This run uses the ASAP7 PDK with modified .lib files. The gates' delay, capacitance and power values were changed, so the results differ from those of the original ASAP7. The other PDK files (.lef, .gds, wire RC) are unchanged.

--- src/rtl/alu_issue_ctrl.sv ---
// Issue/capture stage around a combinational ALU: one operation in flight, registered
// operands toward the ALU, registered result and zero flag toward the consumer.
//
// state | meaning
// IDLE  | empty, ready to accept an operation
// EXEC  | operands registered, ALU settling; result captured at end of cycle
// DONE  | result presented; may accept the next operation when the result is taken
module alu_issue_ctrl #(
    parameter int WIDTH = 5,
    parameter int CNT_W = 8
) (
    input  logic             clk,
    input  logic             rst,
    input  logic             in_valid,
    output logic             in_ready,
    input  logic [WIDTH-1:0] in_a,
    input  logic [WIDTH-1:0] in_b,
    input  logic [1:0]       in_sel,
    output logic [WIDTH-1:0] alu_a,
    output logic [WIDTH-1:0] alu_b,
    output logic [1:0]       alu_sel,
    input  logic [WIDTH-1:0] alu_out,
    output logic             out_valid,
    input  logic             out_ready,
    output logic [WIDTH-1:0] out_result,
    output logic [1:0]       out_sel,
    output logic             out_zero,
    output logic [CNT_W-1:0] op_count
);

    typedef enum logic [1:0] {
        ST_IDLE = 2'd0,
        ST_EXEC = 2'd1,
        ST_DONE = 2'd2
    } state_t;

    state_t             r_state;
    state_t             w_next;
    logic               w_in_ready;
    logic               w_out_valid;
    logic               w_in_fire;
    logic               w_out_fire;
    logic [WIDTH-1:0]   r_alu_a;
    logic [WIDTH-1:0]   r_alu_b;
    logic [1:0]         r_alu_sel;
    logic [WIDTH-1:0]   r_out_result;
    logic [1:0]         r_out_sel;
    logic               r_out_zero;
    logic [CNT_W-1:0]   r_op_count;

    always_ff @(posedge clk or posedge rst) begin
        if (rst) begin
            r_state <= ST_IDLE;
        end else begin
            r_state <= w_next;
        end
    end

    always_comb begin
        w_next = r_state;
        case (r_state)
            ST_IDLE: begin
                if (in_valid) begin
                    w_next = ST_EXEC;
                end
            end
            ST_EXEC: begin
                w_next = ST_DONE;
            end
            ST_DONE: begin
                if (out_ready) begin
                    w_next = in_valid ? ST_EXEC : ST_IDLE;
                end
            end
            default: begin
                w_next = ST_IDLE;
            end
        endcase
    end

    // in_ready in DONE follows out_ready so a new op can enter as the result leaves
    always_comb begin
        w_in_ready  = 1'b0;
        w_out_valid = 1'b0;
        case (r_state)
            ST_IDLE: begin
                w_in_ready = 1'b1;
            end
            ST_DONE: begin
                w_out_valid = 1'b1;
                w_in_ready  = out_ready;
            end
            default: begin
                w_in_ready  = 1'b0;
                w_out_valid = 1'b0;
            end
        endcase
    end

    assign w_in_fire  = in_valid && w_in_ready;
    assign w_out_fire = w_out_valid && out_ready;

    always_ff @(posedge clk or posedge rst) begin
        if (rst) begin
            r_alu_a   <= '0;
            r_alu_b   <= '0;
            r_alu_sel <= '0;
        end else if (w_in_fire) begin
            r_alu_a   <= in_a;
            r_alu_b   <= in_b;
            r_alu_sel <= in_sel;
        end
    end

    always_ff @(posedge clk or posedge rst) begin
        if (rst) begin
            r_out_result <= '0;
            r_out_sel    <= '0;
            r_out_zero   <= 1'b0;
        end else if (r_state == ST_EXEC) begin
            r_out_result <= alu_out;
            r_out_sel    <= r_alu_sel;
            r_out_zero   <= (alu_out == '0);
        end
    end

    always_ff @(posedge clk or posedge rst) begin
        if (rst) begin
            r_op_count <= '0;
        end else if (w_out_fire) begin
            r_op_count <= r_op_count + 1'b1;
        end
    end

    assign in_ready   = w_in_ready;
    assign out_valid  = w_out_valid;
    assign alu_a      = r_alu_a;
    assign alu_b      = r_alu_b;
    assign alu_sel    = r_alu_sel;
    assign out_result = r_out_result;
    assign out_sel    = r_out_sel;
    assign out_zero   = r_out_zero;
    assign op_count   = r_op_count;

endmodule
--- config.mk ---
export PLATFORM = asap7
export DESIGN_NAME = alu_issue_ctrl
export DESIGN_NICKNAME = d
export VERILOG_FILES = /design/src/rtl/alu_issue_ctrl.sv
export SDC_FILE = /design/constraint.sdc
export NUM_CORES = 1
export LEC_CHECK = 0
export BC_NLDM_LIB_FILES = /design/modified/asap7sc7p5t_AO_RVT_FF_nldm_211120.lib /design/modified/asap7sc7p5t_INVBUF_RVT_FF_nldm_220122.lib /design/modified/asap7sc7p5t_OA_RVT_FF_nldm_211120.lib /design/modified/asap7sc7p5t_SIMPLE_RVT_FF_nldm_211120.lib /design/modified/asap7sc7p5t_SEQ_RVT_FF_nldm_220123.lib
export BUFFER_PORTS_ARGS = -buffer_cell BUFx2_ASAP7_75t_R
export CAP_MARGIN = 20
export CORE_ASPECT_RATIO = 1.75
export CORE_MARGIN = 1
export CORE_UTILIZATION = 44
export CORNER = BC
export CTS_CLUSTER_DIAMETER = 15
export CTS_CLUSTER_SIZE = 10
export DETAILED_ROUTE_END_ITERATION = 10
export PLACE_DENSITY = 0.69
export SYNTH_ARGS = -nofsm -noshare
export SYNTH_HDL_FRONTEND = slang
export SYNTH_SLANG_ARGS = --single-unit
--- constraint.sdc ---
# times in ps, capacitances in fF
create_clock -name clk -period 370 [get_ports clk]
set_input_delay 55.5 -clock clk [delete_from_list [all_inputs] [get_ports clk]]
set_output_delay 55.5 -clock clk [all_outputs]
set_load 2 [all_outputs]
--- asap7_excerpts/config.mk ---
# Excerpt of asap7/config.mk
# A value set with ?= is a default, which the design's own settings replace.
export DONT_USE_CELLS          = *x1p*_ASAP7* *xp*_ASAP7*
export DONT_USE_CELLS          += SDF* ICG*
export PLACE_DENSITY ?= 0.60
export MIN_ROUTING_LAYER       ?= M2
export MIN_CLK_ROUTING_LAYER   ?= M4
export MAX_ROUTING_LAYER       ?= M7
--- asap7_excerpts/tech.lef ---
# Excerpt of asap7/lef/asap7_tech_1x_201209.lef
LAYER M2
  TYPE ROUTING ;
  DIRECTION HORIZONTAL ;
  WIDTH 0.018 ;
  PITCH 0.045 0.036 ;
END M2
LAYER M3
  TYPE ROUTING ;
  DIRECTION VERTICAL ;
  PITCH 0.036 ;
  WIDTH 0.018 ;
END M3
LAYER M4
  TYPE ROUTING ;
  DIRECTION HORIZONTAL ;
  PITCH 0.048 ;
  WIDTH 0.024 ;
END M4
LAYER M5
  TYPE ROUTING ;
  DIRECTION VERTICAL ;
  PITCH 0.048 ;
  WIDTH 0.024 ;
END M5
LAYER M6
  TYPE ROUTING ;
  DIRECTION HORIZONTAL ;
  PITCH 0.064 ;
  WIDTH 0.032 ;
END M6
LAYER M7
  TYPE ROUTING ;
  DIRECTION VERTICAL ;
  PITCH 0.064 ;
  WIDTH 0.032 ;
  TYPE ROUTING ;
  DIRECTION VERTICAL ;
END M7
# Excerpt of asap7/lef/asap7sc7p5t_28_R_1x_220121a.lef
SITE asap7sc7p5t
  CLASS CORE ;
  SIZE 0.054 BY 0.270 ;
END asap7sc7p5t
--- asap7_excerpts/setRC.tcl ---
# Excerpt of asap7/setRC.tcl
# kohm/um and fF/um, for estimates until the routed wires are extracted.
set_layer_rc -layer M2 -resistance 4.62311E-02 -capacitance 1.84542E-01
set_layer_rc -layer M3 -resistance 3.63251E-02 -capacitance 1.53955E-01
set_layer_rc -layer M4 -resistance 2.03083E-02 -capacitance 1.89434E-01
set_layer_rc -layer M5 -resistance 1.93005E-02 -capacitance 1.71593E-01
set_layer_rc -layer M6 -resistance 1.18619E-02 -capacitance 1.76146E-01
set_layer_rc -layer M7 -resistance 1.25311E-02 -capacitance 1.47030E-01
set_wire_rc -signal -resistance 3.23151E-02 -capacitance 1.73323E-01
set_wire_rc -clock -resistance 5.13971E-02 -capacitance 1.44549E-01
--- asap7_excerpts/modified/cells.lib ---
/* modified .lib (not the original values) */
/* An excerpt, not the whole library; the values are the modified ones that the flow read. Cells:
   for some kinds of gate, the type with the most instances after synthesis of run 1. It also covers
   part of the worst setup path after layout of run 1. Delay tables are given for some arcs of that
   path, cut to the rows and columns near its slews and loads. Further tables are examples, with
   their first few index points only. Units and nominal conditions, the same in each file, are given
   once. Everything else is left out. */
/* /design/modified/asap7sc7p5t_AO_RVT_FF_nldm_211120.lib (modified) */
library (asap7sc7p5t_AO_RVT_FF_nldm_211120) {
  delay_model : table_lookup;
  capacitive_load_unit (1,ff);
  leakage_power_unit : "1pW";
  time_unit : "1ps";
  voltage_unit : "1V";
  nom_voltage : 0.77;
  lu_table_template (delay_template_7x7_x1) {
    variable_1 : input_net_transition;
    variable_2 : total_output_net_capacitance;
  }
  cell (AO21x1_ASAP7_75t_R) {
    area : 0.08748;
    leakage_power () {
      value : 89.3965;
    }
    pin (Y) {
      direction : output;
      function : "(A1 * A2) + (B)";
      timing () {
        related_pin : "A1";
        timing_sense : positive_unate;
        timing_type : combinational;
        cell_rise (delay_template_7x7_x1) {
          index_1 ("5, 10");
          index_2 ("0.72, 1.44, 2.88");
          values ( \
            "16.2433, 19.2398, 24.607", \
            "17.3998, 20.4013, 25.7614" \
          );
        }
      }
    }
    pin (A1) {
      direction : input;
      capacitance : 0.434006;
      rise_capacitance : 0.434006;
      fall_capacitance : 0.428118;
    }
    pin (A2) {
      direction : input;
      capacitance : 0.443921;
      rise_capacitance : 0.443921;
      fall_capacitance : 0.443801;
    }
    pin (B) {
      direction : input;
      capacitance : 0.444124;
      rise_capacitance : 0.438773;
      fall_capacitance : 0.444124;
    }
  }
}
/* /design/modified/asap7sc7p5t_INVBUF_RVT_FF_nldm_220122.lib (modified) */
library (asap7sc7p5t_INVBUF_RVT_FF_nldm_211120) {
  lu_table_template (delay_template_7x7_x1) {
    variable_1 : input_net_transition;
    variable_2 : total_output_net_capacitance;
  }
  power_lut_template (power_template_7x7_x1) {
    variable_1 : input_transition_time;
    variable_2 : total_output_net_capacitance;
  }
  cell (BUFx2_ASAP7_75t_R) {
    area : 0.0729;
    leakage_power () {
      value : 93.9369;
    }
    pin (Y) {
      direction : output;
      function : "A";
      timing () {
        related_pin : "A";
        timing_sense : positive_unate;
        timing_type : combinational;
        cell_fall (delay_template_7x7_x1) {
          index_1 ("20, 40, 80");
          index_2 ("1.44, 2.88");
          values ( \
            "32.1407, 36.0715", \
            "40.5562, 44.716", \
            "52.2754, 56.7602" \
          );
        }
      }
    }
    pin (A) {
      direction : input;
      capacitance : 0.55396;
      rise_capacitance : 0.55396;
      fall_capacitance : 0.553638;
    }
  }
  cell (BUFx3_ASAP7_75t_R) {
    area : 0.08748;
    pin (Y) {
      direction : output;
      function : "A";
      timing () {
        related_pin : "A";
        timing_sense : positive_unate;
        timing_type : combinational;
        cell_fall (delay_template_7x7_x1) {
          index_1 ("20, 40");
          index_2 ("5.76, 11.52");
          values ( \
            "37.5169, 46.0349", \
            "46.0706, 54.7562" \
          );
        }
      }
    }
    pin (A) {
      direction : input;
      capacitance : 0.665772;
      rise_capacitance : 0.665631;
      fall_capacitance : 0.665772;
    }
  }
  cell (INVx1_ASAP7_75t_R) {
    area : 0.04374;
    leakage_power () {
      value : 39.1394;
    }
    pin (Y) {
      direction : output;
      function : "!A";
      internal_power () {
        related_pin : "A";
        rise_power (power_template_7x7_x1) {
          index_1 ("5, 10, 20");
          index_2 ("0.72, 1.44");
          values ( \
            "0.227926, 0.234743", \
            "0.219454, 0.223557", \
            "0.222413, 0.224017" \
          );
        }
      }
    }
    pin (A) {
      direction : input;
      capacitance : 0.711065;
      rise_capacitance : 0.711025;
      fall_capacitance : 0.711065;
    }
  }
  cell (INVx2_ASAP7_75t_R) {
    area : 0.05832;
    pin (Y) {
      direction : output;
      function : "!A";
      timing () {
        related_pin : "A";
        timing_sense : negative_unate;
        timing_type : combinational;
        cell_rise (delay_template_7x7_x1) {
          index_1 ("20, 40, 80");
          index_2 ("1.44, 2.88");
          values ( \
            "15.5268, 21.1743", \
            "20.6386, 28.1081", \
            "27.7159, 37.9087" \
          );
        }
      }
    }
    pin (A) {
      direction : input;
      capacitance : 1.37327;
      rise_capacitance : 1.37227;
      fall_capacitance : 1.37327;
    }
  }
}
/* /design/modified/asap7sc7p5t_OA_RVT_FF_nldm_211120.lib (modified) */
library (asap7sc7p5t_OA_RVT_FF_nldm_211120) {
  lu_table_template (delay_template_7x7_x1) {
    variable_1 : input_net_transition;
    variable_2 : total_output_net_capacitance;
  }
  power_lut_template (power_template_7x7_x1) {
    variable_1 : input_transition_time;
    variable_2 : total_output_net_capacitance;
  }
  cell (OA21x2_ASAP7_75t_R) {
    area : 0.10206;
    leakage_power () {
      value : 67.484;
    }
    pin (Y) {
      direction : output;
      function : "(A1 * B) + (A2 * B)";
      timing () {
        related_pin : "A1";
        timing_sense : positive_unate;
        timing_type : combinational;
        cell_rise (delay_template_7x7_x1) {
          index_1 ("5, 10, 20");
          index_2 ("1.44, 2.88, 5.76");
          values ( \
            "26.6684, 30.9833, 38.3743", \
            "29.1603, 33.4762, 40.8615", \
            "33.9379, 38.2094, 45.5796" \
          );
        }
      }
      internal_power () {
        related_pin : "B";
        when : "(!A1 * A2)";
        rise_power (power_template_7x7_x1) {
          index_1 ("5, 10, 20");
          index_2 ("1.44, 2.88");
          values ( \
            "0.329439, 0.344685", \
            "0.320487, 0.334721", \
            "0.313271, 0.323457" \
          );
        }
      }
    }
    pin (A1) {
      direction : input;
      capacitance : 0.463768;
      rise_capacitance : 0.45759;
      fall_capacitance : 0.463768;
    }
    pin (A2) {
      direction : input;
      capacitance : 0.486368;
      rise_capacitance : 0.486368;
      fall_capacitance : 0.486316;
    }
    pin (B) {
      direction : input;
      capacitance : 0.477241;
      rise_capacitance : 0.477241;
      fall_capacitance : 0.471939;
    }
  }
}
/* /design/modified/asap7sc7p5t_SIMPLE_RVT_FF_nldm_211120.lib (modified) */
library (asap7sc7p5t_SIMPLE_RVT_FF_nldm_250407) {
  lu_table_template (delay_template_7x7) {
    variable_1 : input_net_transition;
    variable_2 : total_output_net_capacitance;
  }
  cell (AND2x2_ASAP7_75t_R) {
    area : 0.08748;
    cell_leakage_power : 77.6811;
    leakage_power () {
      value : 77.6811;
    }
    pin (Y) {
      direction : output;
      function : "(A * B)";
      timing () {
        related_pin : "A";
        timing_sense : positive_unate;
        timing_type : combinational;
        cell_rise (delay_template_7x7) {
          index_1 ("5, 10, 20");
          index_2 ("1.44, 2.88");
          values ( \
            "21.4033, 25.0682", \
            "22.8319, 26.4933", \
            "25.3815, 29.0623" \
          );
        }
      }
    }
    pin (A) {
      direction : input;
      capacitance : 0.492008;
      rise_capacitance : 0.492008;
      fall_capacitance : 0.482185;
    }
    pin (B) {
      direction : input;
      capacitance : 0.502;
      rise_capacitance : 0.501241;
      fall_capacitance : 0.502;
    }
  }
  cell (NAND2x1_ASAP7_75t_R) {
    area : 0.08748;
    cell_leakage_power : 43.0835;
    leakage_power () {
      value : 43.0835;
    }
    pin (Y) {
      direction : output;
      function : "(!A) + (!B)";
      timing () {
        related_pin : "A";
        timing_sense : negative_unate;
        timing_type : combinational;
        cell_rise (delay_template_7x7) {
          index_1 ("5, 10");
          index_2 ("0.72, 1.44");
          values ( \
            "13.7262, 17.2702", \
            "16.6273, 20.1925" \
          );
        }
      }
    }
    pin (A) {
      direction : input;
      capacitance : 0.809235;
      rise_capacitance : 0.809235;
      fall_capacitance : 0.783983;
    }
    pin (B) {
      direction : input;
      capacitance : 0.810412;
      rise_capacitance : 0.809205;
      fall_capacitance : 0.810412;
    }
  }
  cell (NOR2x1_ASAP7_75t_R) {
    area : 0.08748;
    cell_leakage_power : 25.6888;
    leakage_power () {
      value : 25.6888;
    }
    pin (Y) {
      direction : output;
      function : "(!A * !B)";
      timing () {
        related_pin : "A";
        timing_sense : negative_unate;
        timing_type : combinational;
        cell_fall (delay_template_7x7) {
          index_1 ("20, 40, 80");
          index_2 ("1.44, 2.88");
          values ( \
            "22.5813, 29.2091", \
            "29.1811, 37.7946", \
            "37.9282, 49.3003" \
          );
        }
      }
    }
    pin (A) {
      direction : input;
      capacitance : 1.13302;
      rise_capacitance : 1.09486;
      fall_capacitance : 1.13302;
    }
    pin (B) {
      direction : input;
      capacitance : 1.14836;
      rise_capacitance : 1.14836;
      fall_capacitance : 1.14632;
    }
  }
  cell (OR3x1_ASAP7_75t_R) {
    area : 0.08748;
    cell_leakage_power : 64.798;
    leakage_power () {
      value : 64.798;
    }
    pin (Y) {
      direction : output;
      function : "(A) + (B) + (C)";
      timing () {
        related_pin : "A";
        timing_sense : positive_unate;
        timing_type : combinational;
        cell_rise (delay_template_7x7) {
          index_1 ("5, 10, 20");
          index_2 ("0.72, 1.44");
          values ( \
            "19.4718, 23.5289", \
            "22.2148, 26.277", \
            "25.9615, 30.0823" \
          );
        }
      }
    }
    pin (A) {
      direction : input;
      capacitance : 0.464123;
      rise_capacitance : 0.464123;
      fall_capacitance : 0.463252;
    }
    pin (B) {
      direction : input;
      capacitance : 0.435363;
      rise_capacitance : 0.427037;
      fall_capacitance : 0.435363;
    }
    pin (C) {
      direction : input;
      capacitance : 0.45885;
      rise_capacitance : 0.449546;
      fall_capacitance : 0.45885;
    }
  }
  cell (TIEHIx1_ASAP7_75t_R) {
    area : 0.04374;
    cell_leakage_power : 0.683228;
    leakage_power () {
      value : 0.683228;
    }
    pin (H) {
      direction : output;
      function : "1";
    }
  }
  cell (XNOR2x2_ASAP7_75t_R) {
    area : 0.16038;
    cell_leakage_power : 86.4444;
    leakage_power () {
      value : 86.4444;
    }
    pin (Y) {
      direction : output;
      function : "(A * B) + (!A * !B)";
      timing () {
        related_pin : "A";
        timing_sense : non_unate;
        timing_type : combinational;
        cell_rise (delay_template_7x7) {
          index_1 ("5, 10, 20");
          index_2 ("1.44, 2.88, 5.76");
          values ( \
            "38.9824, 43.2451, 50.8982", \
            "41.1545, 45.4274, 53.0728", \
            "44.9563, 49.2237, 56.8888" \
          );
        }
      }
    }
    pin (A) {
      direction : input;
      capacitance : 0.844147;
      rise_capacitance : 0.839147;
      fall_capacitance : 0.844147;
    }
    pin (B) {
      direction : input;
      capacitance : 0.791185;
      rise_capacitance : 0.791185;
      fall_capacitance : 0.716209;
    }
  }
}
/* /design/modified/asap7sc7p5t_SEQ_RVT_FF_nldm_220123.lib (modified) */
library (asap7sc7p5t_SEQ_RVT_FF_nldm_220123) {
  lu_table_template (delay_template_7x7) {
    variable_1 : input_net_transition;
    variable_2 : total_output_net_capacitance;
  }
  power_lut_template (passive_power_template_7x1) {
    variable_1 : input_transition_time;
  }
  cell (DFFASRHQNx1_ASAP7_75t_R) {
    area : 0.37908;
    leakage_power () {
      value : 108.682;
    }
    pin (QN) {
      direction : output;
      function : "IQN";
      timing () {
        related_pin : "CLK";
        timing_sense : non_unate;
        timing_type : rising_edge;
        cell_fall (delay_template_7x7) {
          index_1 ("10, 20, 40");
          index_2 ("5.76, 11.52");
          values ( \
            "72.4061, 91.8251", \
            "75.9125, 95.3281", \
            "81.0943, 100.522" \
          );
        }
      }
    }
    pin (CLK) {
      direction : input;
      capacitance : 0.447805;
      rise_capacitance : 0.447805;
      fall_capacitance : 0.447633;
      internal_power () {
        when : "(!D * !RESETN * !SETN * !QN)";
        rise_power (passive_power_template_7x1) {
          index_1 ("5, 10, 20");
          values ( \
            "0.592065, 0.583498, 0.5752" \
          );
        }
      }
    }
    pin (D) {
      direction : input;
      capacitance : 0.554852;
      rise_capacitance : 0.554852;
      fall_capacitance : 0.552255;
    }
    pin (RESETN) {
      direction : input;
      capacitance : 0.714589;
      rise_capacitance : 0.714589;
      fall_capacitance : 0.71227;
    }
    pin (SETN) {
      direction : input;
      capacitance : 1.03637;
      rise_capacitance : 1.03428;
      fall_capacitance : 1.03637;
    }
    ff (IQN,IQNN) {
      clear : "!SETN";
      clocked_on : "CLK";
      next_state : "!D";
      preset : "!RESETN";
    }
  }
}
(results with the modified .lib)
## The excerpt's cells in the synthesized netlist of run 1

Instances and area:

| cell type | number | area of all instances (um^2) |
|---|---|---|
| INVx1 | 32 | 1.400 |
| DFFASRHQNx1 | 30 | 11.372 |
| OA21x2 | 20 | 2.041 |
| AO21x1 | 13 | 1.137 |
| OR3x1 | 8 | 0.700 |
| XNOR2x2 | 5 | 0.802 |
| AND2x2 | 4 | 0.350 |
| BUFx2 | 4 | 0.292 |
| NAND2x1 | 2 | 0.175 |
| NOR2x1 | 2 | 0.175 |
| INVx2 | 1 | 0.058 |
| TIEHIx1 | 1 | 0.044 |
| other types (7) | 10 | 1.225 |
| total | 132 | 19.770 |

## Slew, load and delay along the final worst setup path of run 1

Extracted parasitics: loads include the wires, and delays are computed at the effective capacitance, not at the whole load.

- Kind: register to output
- Launch clock arrival: 65.4 ps

Arcs:

| cell type | arc | transitions | input wire delay (ps) | input transition (ps) | fanout | load capacitance (fF) | cell delay (ps) | output arrival (ps) |
|---|---|---|---|---|---|---|---|---|
| DFFASRHQNx1 | CLK->QN | rise->fall | 0.0 | 32.5 | 11 | 6.97 | 82.8 | 148.2 |
| INVx2 | A->Y | fall->rise | 0.5 | 60.1 | 3 | 2.16 | 28.5 | 177.2 |
| NOR2x1 | A->Y | rise->fall | 0.2 | 35.2 | 2 | 1.67 | 28.8 | 206.2 |
| BUFx3 | A->Y | fall->fall | 0.1 | 31.8 | 13 | 8.22 | 45.4 | 251.8 |
| BUFx2 | A->Y | fall->fall | 1.5 | 32.9 | 1 | 2.20 | 39.6 | 292.9 |

- Data arrival time: 293.2 ps
- Data required time: 314.5 ps
- Path slack: 21.3 ps

(results with the modified .lib)
==> results of run 1 <==
[metrics by stage]
step | worst slack (ps) | area [sq um] | utilization
final | 21.3 | 27.1 | 0.625
after global routing | 6.25 | 27.1 | 0.625
after CTS | 20.1 | 27.1 | 0.625
after detailed placement | 59.3 | 26.4 | 0.609
after global placement | 64.4 | 26.4 | 0.609
after floorplan | 100 | 21.0 | -
[flip-flops by register name (all words and copies together) (netlist names)]
register,count
op_count,8
out_sel,2
out_zero,1
r_state,2
alu_b,5
alu_sel,2
out_result,5
alu_a,5
[power breakdown]
| group | switching [mW] | internal [mW] |
|---|---|---|
| combinational | 0.0922 | 0.161 |
| sequential | 0.0233 | 0.320 |
| clock | 0.0377 | 0.0426 |
| total | 0.153 | 0.523 |
[cell families (layout without fill, tap and decap cells)]
logic type,Yosys count,count (layout)
buffers and inverters,37,93
AOI/OAI and AO/OA,34,34
DFF,30,30
and+or+nand+nor,23,23
xor gates and xnor gates,7,7
other,1,30
[routing by layer]
layer | vias up | global-route usage | part of all wire
M7 | - | 0 | 0
M6 | 0 | 0 | 0
M5 | 0 | 0.0376 | 0.067
M4 | 28 | 0.0310 | 0.098
M3 | 107 | 0.139 | 0.52
M2 | 752 | 0.121 | 0.31
M1 | 547 | - | -
[Yosys cell counts (all sizes together) (2+ instances only)]
| cell | count |
|---|---|
| AND2 | 4 |
| AO21 | 13 |
| BUF | 4 |
| DFFASRHQN | 30 |
| INV | 33 |
| NAND2 | 2 |
| NOR2 | 2 |
| OA21 | 20 |
| OR2 | 2 |
| OR3 | 8 |
| OR5 | 3 |
| XNOR2 | 7 |
[worst paths after layout]
path                                          from                       to  slack [ps]  cells past startpoint
setup / recovery            r_state[0]$_DFFE_PP0P_                 in_ready          21                      4
hold / removal                           in_sel[0]   alu_sel[0]$_DFFE_PP0P_          15                      2
setup reg to reg            r_state[0]$_DFFE_PP0P_  op_count[4]$_DFFE_PP0P_          56                      4
hold reg to reg            op_count[7]$_DFFE_PP0P_  op_count[7]$_DFFE_PP0P_          64                      2
max in group asynchronous                      rst     alu_a[4]$_DFFE_PP0P_         235                      3
min in group asynchronous                      rst  op_count[3]$_DFFE_PP0P_          26                      2
[cell type report]
cell class	instances	area [sq um]	share of cell area
Sequential cell	30	11.4	0.420
Clock buffer	7	0.612	0.0226
Timing Repair Buffer	52	3.82	0.141
Inverter	33	1.46	0.0538
Tie cell	30	1.31	0.0484
Multi-Input combinational cell	64	6.60	0.244
Tap cell	64	1.87	0.0689
Clock inverter	1	0.0583	0.00215
==> flow_summary.yaml, run 1 <==
status:
  outcome: "completed"
drt:
  drt_iter0_drc: 43
  antenna_left: 0
  vias: 1434
  wl_m4_um: 38
  m3_length_um: 201
  firstDrtPassIters: 2
  routed_wl_um: 388
  wl_per_cell_um: 1.38
  drc_errors: 0
  routed_via_density: 5.10
  wirelength_m2_um: 121
grt:
  grt_pass1_vias: 1517
  grt-ovfl-total: 0
  track_usage: 0.0671
  grt_max_degree: 17
  grt_pass1_wl_um: 666
power:
  ir_drop_mv: 9.14
  power.density_nw_per_um2: 25000
  leakage_nw: 9.57
  power_mw: 0.677
finish:
  most-common-layout-cells: "BUFx2 (56), INVx1 (32), DFFASRHQNx1 (30), TIEHIx1 (30), OA21x2 (20)"
  drive_gt1_frac: 0.429
  nets: 237
  area_growth_pct: 37.1
  fin_cells: 281
  diodes: 0
  fill_cells: 246
  final_common_cell: "BUFx2"
worst_setup_path:
  slowest_delay_ps: 83
  critPathKind: "flop to output port"
  worst_path_max_delay_cell: "DFFASRHQNx1"
  critPathArrivalTime_ps: 293
  crit_chain: "INVx2 -> NOR2x1 -> BUFx3 -> BUFx2"
  path_buf_inv: 3
  crit_path_start_kind: "flop"
  crit_family: "buffers and inverters"
  crit_fanout: 13
  crit_path_end_kind: "output port"
  cp_data_required_time_ps: 315
sta:
  fmax_mhz: 2870
  skew_ps: 4.85
  hold_viol_final: 0
  relSlewSlack: 0.518
  finalCriticalPeriod_ps: 349
  period_share: 0.942
  final.setup.tns_ps: 0
  slew_violations: 0
  grt_setup_unrepaired: "false"
  whs_ps: 14.9
  worst_pin_slew_ps: 154
  setup_violations: 0
logic_synthesis:
  ys_top_cells_by_area: "DFFASRHQNx1 (58%), OA21x2 (10%), INVx1 (7.1%)"
  synth_compound_area_frac: 0.167
  synth-xor-area-share: 0.0583
  synth_largest_area_cell: "DFFASRHQNx1"
  synth_comb_area_leader: "compound AO/OA/AOI/OAI gates"
  ys_seq_elements: 30
  synth_top_area_frac: 0.575
  netlist_instances: 132
  synth_ff_type: "DFFASRHQNx1"
  syn_area_per_cell_sq_um: 0.150
  seq_area_frac_synth: 0.575
  synthAdderAreaFrac: 0
  synth.distinct_cells: 19
  synth_area_sq_um: 19.8
  async_reset_ff_frac: 1.00
  post_synth_and_or_nand_nor_area_fraction: 0.109
  yosysWarningCount: 1
placement:
  globalplace.congestion: 0.523
  placed_cells: 273
  dp_hpwl_um: 314
  portBuffers: 50
clock_tree:
  ctsResizeCount: 0
  clk_path_buf_depth: 2
  cts_tree: "built"
  cts_hold_buf: 0
  path_clk_slew_ps: 34
  clock_sinks: 30
  clk_latency_ps: 67
  clockRootBuffer: "BUFx2"
  numCtsBuffers: 5
  h-tree-depth: 2
  post-cts-setup-buffers: 0
die:
  die_w_um: 7.07
  initial_utilization: 0.456
  die_area_sq_um: 76.8
  io-pin-count: 51
  coreArea_sq_um: 43.4
  fp.dieH_um: 10.9
  rows: 32
job:
  drv_cap: 0
worst_hold_path:
  hold_path_class: "input pin to flop"
Power figures use the tool's default switching activity.
==> run 2, diff against run 1 <==
Settings changed: BUFFER_PORTS_ARGS -buffer_cell BUFx2_ASAP7_75t_R to -buffer_cell BUFx4_ASAP7_75t_R.
(results with the modified .lib)
==> run 2 against run 1 <==
Against the previous run:
- global-route usage fell by 0.071 points
- register-to-register slack improved by 20 ps
- sequential cell count stayed put
- clock power is 1% higher
- critical endpoint unchanged
==> flow_summary.yaml, run 2 (synthesized netlist as in run 1, its figures left out) <==
die:
  fp.dieH_um: 10.9
  io-pin-count: 51
  initial_utilization: 0.456
  coreArea_sq_um: 43.4
  die_area_sq_um: 76.8
  rows: 32
  die_w_um: 7.07
worst_setup_path:
  cpMostUsedCell: "NOR2x1"
  rrSetupSlack_ps: 76
  worst_path_max_delay_cell: "DFFASRHQNx1"
  critPathKind: "flop to output port"
  critPathLaunch: "r_state[1]$_DFFE_PP0P_"
  worst_r2r_path_depth: 4
  crit_family: "buffers and inverters"
  crit_fanout: 13
  r2r_start: "r_state[0]$_DFFE_PP0P_"
  crit_chain: "NOR2x1 -> NOR2x1 -> BUFx3 -> BUFx4"
  r2r-end: "op_count[4]$_DFFE_PP0P_"
  cp_data_required_time_ps: 315
  crit_path_start_kind: "flop"
  path_buf_inv: 2
  critPathArrivalTime_ps: 281
  crit_path_end_kind: "output port"
  slowest_delay_ps: 67
grt:
  use_m4: 0.0342
  m2_usage: 0.112
  grt_pass1_vias: 1528
  grt-ovfl-total: 0
  grt_pass1_wl_um: 652
  busiest_layer: "M3"
  grt_max_degree: 31
  grt_util_m3: 0.144
  track_usage: 0.0663
finish:
  multi_input_area_sq_um: 6.60
  nets: 238
  fin_util: 0.660
  largest_reg_flops: 8
  area_growth_pct: 44.9
  drive_gt1_frac: 0.431
  diodes: 0
  fill_cells: 255
  seq_area_sq_um: 11.4
  final_common_cell: "BUFx4"
  most-common-layout-cells: "BUFx4 (50), INVx1 (32), DFFASRHQNx1 (30), TIEHIx1 (30), OA21x2 (20)"
sta:
  hold_viol_final: 0
  whs_ps: 24.3
  setup_violations: 0
  fmax_mhz: 2970
  fin_ws_ps: 33.7
  period_share: 0.909
  slew_violations: 0
  worst_pin_slew_ps: 105
  skew_ps: 4.82
  final.setup.tns_ps: 0
  grt_setup_unrepaired: "false"
  finalCriticalPeriod_ps: 336
  relSlewSlack: 0.673
drt:
  antenna_left: 0
  drc_errors: 0
  drt_iter0_drc: 32
  routed_via_density: 5.00
  firstDrtPassIters: 2
  wl_per_cell_um: 1.37
  routed_wl_um: 385
  vias: 1409
power:
  power_mw: 0.717
  power.density_nw_per_um2: 25000
  leakage_nw: 11.6
  ir_drop_mv: 8.95
clock_tree:
  h-tree-depth: 2
  cts_hold_buf: 0
  cts_tree: "built"
  clock_sinks: 30
  clk_latency_ps: 67
  ctsResizeCount: 0
  numCtsBuffers: 5
  path_clk_slew_ps: 35
  clockRootBuffer: "BUFx2"
  clk_path_buf_depth: 2
placement:
  dp_hpwl_um: 309
  globalplace.congestion: 0.520
  portBuffers: 50
  pre_cts_slack_ps: 57.5
worst_hold_path:
  hold_start: "in_b[2]"
  hold_path_class: "input pin to flop"
  whs_path_depth: 2
  hold_path_end: "alu_b[2]$_DFFE_PP0P_"
job:
  drv_cap: 0
status:
  outcome: "completed"
## run 2: cell types whose count changed in the layout (fill, tap and decap cells not counted)
cell / before / now
BUFx4: 0 / 50
BUFx2: 56 / 6
BUFx3: 2 / 3
## run 2: timing repair
action | 4_1_cts | 5_1_grt
setup buffers | 0 | 1
endpoints found under the setup margin | 0 | 1
endpoints found under the hold margin | 0 | 0
## run 2: power breakdown
group          total [mW]  internal, mW  switching (mW)  leakage [nW]
sequential          0.342         0.320          0.0223          2.07
clock              0.0813        0.0427          0.0386         0.485
combinational       0.294         0.201          0.0928          9.08
total               0.717         0.564           0.154          11.6
## run 2: worst register-to-register path, stage by stage (launching register included)
cell,delay [ps]
DFFASRHQNx1,66
INVx2,19
OR5x1,84
OR2x4,64
XNOR2x2,43
## run 2: through the flow
step           area [sq um]  cells
2_1_floorplan          21.0    161
3_3_place_gp           27.9    273
3_5_place_dp           27.9    273
4_1_cts                28.6    281
5_1_grt                28.6    282
6_report               28.6    282
## run 2: per-layer routing
layer	up-vias	wire length [um]
M7	-	0
M1	549	-
M5	0	21
M2	740	118
M4	29	36
M6	0	0
M3	91	208
## run 2: final cells by class
| type | count | share of cell area |
|---|---|---|
| tie cells | 30 | 0.0458 |
| flip-flops and latches | 30 | 0.397 |
| inverters | 33 | 0.0509 |
| clock buffers | 7 | 0.0214 |
| repair buffers | 53 | 0.187 |
| well taps | 64 | 0.0651 |
| clock inverters | 1 | 0.00204 |
| multi-input cells | 64 | 0.231 |
## run 2: worst max-delay path by stage
stage | slack (ps) | end | cells after the start
after CTS | 10 | in_ready | 4
after floorplan | 100 | op_count[7]$_DFFE_PP0P_ | 4
final | 34 | in_ready | 4
after global placement | 63 | op_count[7]$_DFFE_PP0P_ | 5
after detailed placement | 58 | op_count[7]$_DFFE_PP0P_ | 4
after global routing | 19 | in_ready | 4
==> run 3, diff against run 2 <==
Settings changed: PLACE_DENSITY 0.69 to 0.72.
Clock period 370 ps to 300 ps, I/O delays scaled along.
(results with the modified .lib)
==> run 3 against run 2 <==
Against the previous run:
- hold slack worse by 8.6 ps
- clock power is 1% lower
- design area is 0.15% higher
- global-route usage hardly changed
- sequential cell count stayed put
==> flow_summary.yaml, run 3 (synthesized netlist as in run 1, its figures left out) <==
status:
  outcome: "completed"
grt:
  track_usage: 0.0665
  grt_pass1_vias: 1513
  grt_max_degree: 31
  grt-ovfl-total: 0
  grt_pass1_wl_um: 661
finish:
  fin_util: 0.661
  final_common_cell: "BUFx4"
  largest_reg_flops: 8
  nets: 240
  design_area_sq_um: 28.7
  drive_gt1_frac: 0.438
  area_growth_pct: 45.1
  most-common-layout-cells: "BUFx4 (49), INVx1 (31), DFFASRHQNx1 (30), TIEHIx1 (30), OA21x2 (20)"
  diodes: 0
  fill_cells: 262
placement:
  dp_hpwl_um: 302
  pre_cts_slack_ps: 8.78
  post_dp_cell_area_sq_um: 28.1
  portBuffers: 50
  globalplace.congestion: 0.534
sta:
  hold_viol_final: 0
  setup_violations: 0
  relSlewSlack: 0.676
  skew_ps: 4.66
  finalCriticalPeriod_ps: 285
  worst_pin_slew_ps: 104
  fmax_mhz: 3510
  period_share: 0.949
  slew_violations: 0
  fin_ws_ps: 15.2
worst_setup_path:
  worst_path_max_delay_cell: "DFFASRHQNx1"
  path_buf_inv: 1
  critPathArrivalTime_ps: 333
  critPathKind: "flop to flop"
  cp_data_required_time_ps: 349
  cpMostUsedCell: "NOR2x1"
  crit_fanout: 13
  crit_family: "simple AND/OR/NAND/NOR gates"
  crit_path_end_kind: "flop"
  crit_chain: "NOR2x1 -> NOR2x1 -> BUFx3 -> NAND2x1 -> OA21x2"
  crit_path_start_kind: "flop"
  slowest_delay_ps: 70
die:
  fp.dieH_um: 10.9
  rows: 32
  coreArea_sq_um: 43.4
  die_area_sq_um: 76.8
  initial_utilization: 0.456
  die_w_um: 7.07
  io-pin-count: 51
clock_tree:
  numCtsBuffers: 5
  clock_sinks: 30
  clk_path_buf_depth: 2
  cts_tree: "built"
  clockRootBuffer: "BUFx2"
  h-tree-depth: 2
  clk_latency_ps: 65
  path_clk_slew_ps: 32
power:
  ir_drop_mv: 12.2
  leakage_nw: 11.7
  power_mw: 0.868
  power.density_nw_per_um2: 30300
drt:
  routed_wl_um: 384
  drc_errors: 0
  drt_iter0_drc: 24
  routed_via_density: 5.09
  wl_per_cell_um: 1.36
  vias: 1441
  antenna_left: 0
  firstDrtPassIters: 2
worst_hold_path:
  hold_path_class: "input pin to flop"
job:
  drv_cap: 0
==> run 3: cell count changes in the layout (fill, tap and decap cells not counted) <==
| cell | before | now |
|---|---|---|
| INVx1 | 32 | 31 |
| BUFx8 | 1 | 0 |
| BUFx4 | 50 | 49 |
| BUFx2 | 6 | 7 |
| BUFx3 | 3 | 5 |
| BUFx4f | 0 | 1 |
==> run 3: per-stage QoR <==
step                hold WS, ps  TNS [ps]  instances
floorplan                  57.6         0        161
global route               10.9    -0.254        283
detailed placement         65.8         0        275
finish                     15.6         0        283
global placement           65.0         0        275
CTS                        14.1     -2.17        284
==> run 3: final timing paths <==
kind | start | end | slack (ps) | cells past startpoint
max | r_state[1]$_DFFE_PP0P_ | alu_a[3]$_DFFE_PP0P_ | 15 | 5
min | in_b[2] | alu_b[2]$_DFFE_PP0P_ | 16 | 2
max reg2reg | r_state[1]$_DFFE_PP0P_ | alu_a[3]$_DFFE_PP0P_ | 15 | 5
min reg2reg | op_count[7]$_DFFE_PP0P_ | op_count[7]$_DFFE_PP0P_ | 65 | 2
max in group asynchronous | rst | op_count[2]$_DFFE_PP0P_ | 234 | 3
min in group asynchronous | rst | alu_a[2]$_DFFE_PP0P_ | 37 | 3
==> run 3: worst register-to-register path: stages (launching register included) <==
cell and delay, ps:
DFFASRHQNx1 70, NOR2x1 28, NOR2x1 33, BUFx3 37
NAND2x1 50, OA21x2 49
==> run 3: cell type report <==
type	count	area, sq um	share of cell area
clock buffer	7	0.510	0.0178
inverter	33	1.47	0.0513
multi-input combinational	64	6.60	0.230
sequential	30	11.4	0.396
tap	64	1.87	0.0650
tie	30	1.31	0.0457
timing repair buffer	55	5.55	0.194
==> run 3: power breakdown <==
part           internal, mW  switching, mW  total, mW
Clock                0.0375         0.0430     0.0805
Sequential            0.395         0.0277      0.423
Combinational         0.250          0.115      0.365
Total                 0.682          0.186      0.868
==> run 3: per-layer routing <==
metal  vias to the layer above  global-route usage  wire [um]
M1                         551                   -          -
M2                         782               0.117        122
M3                          76               0.143        207
M4                          32              0.0321         32
M5                           0              0.0313         21
M6                           0                   0          0
M7                           -                   0          0
==> run 3: what timing repair did <==
item                       4_1_cts  5_1_grt
resized for setup                2        1
setup buffers                    2        0
pin swaps                        2        2
setup endpoints to repair        2        2
hold buffers                     0        0
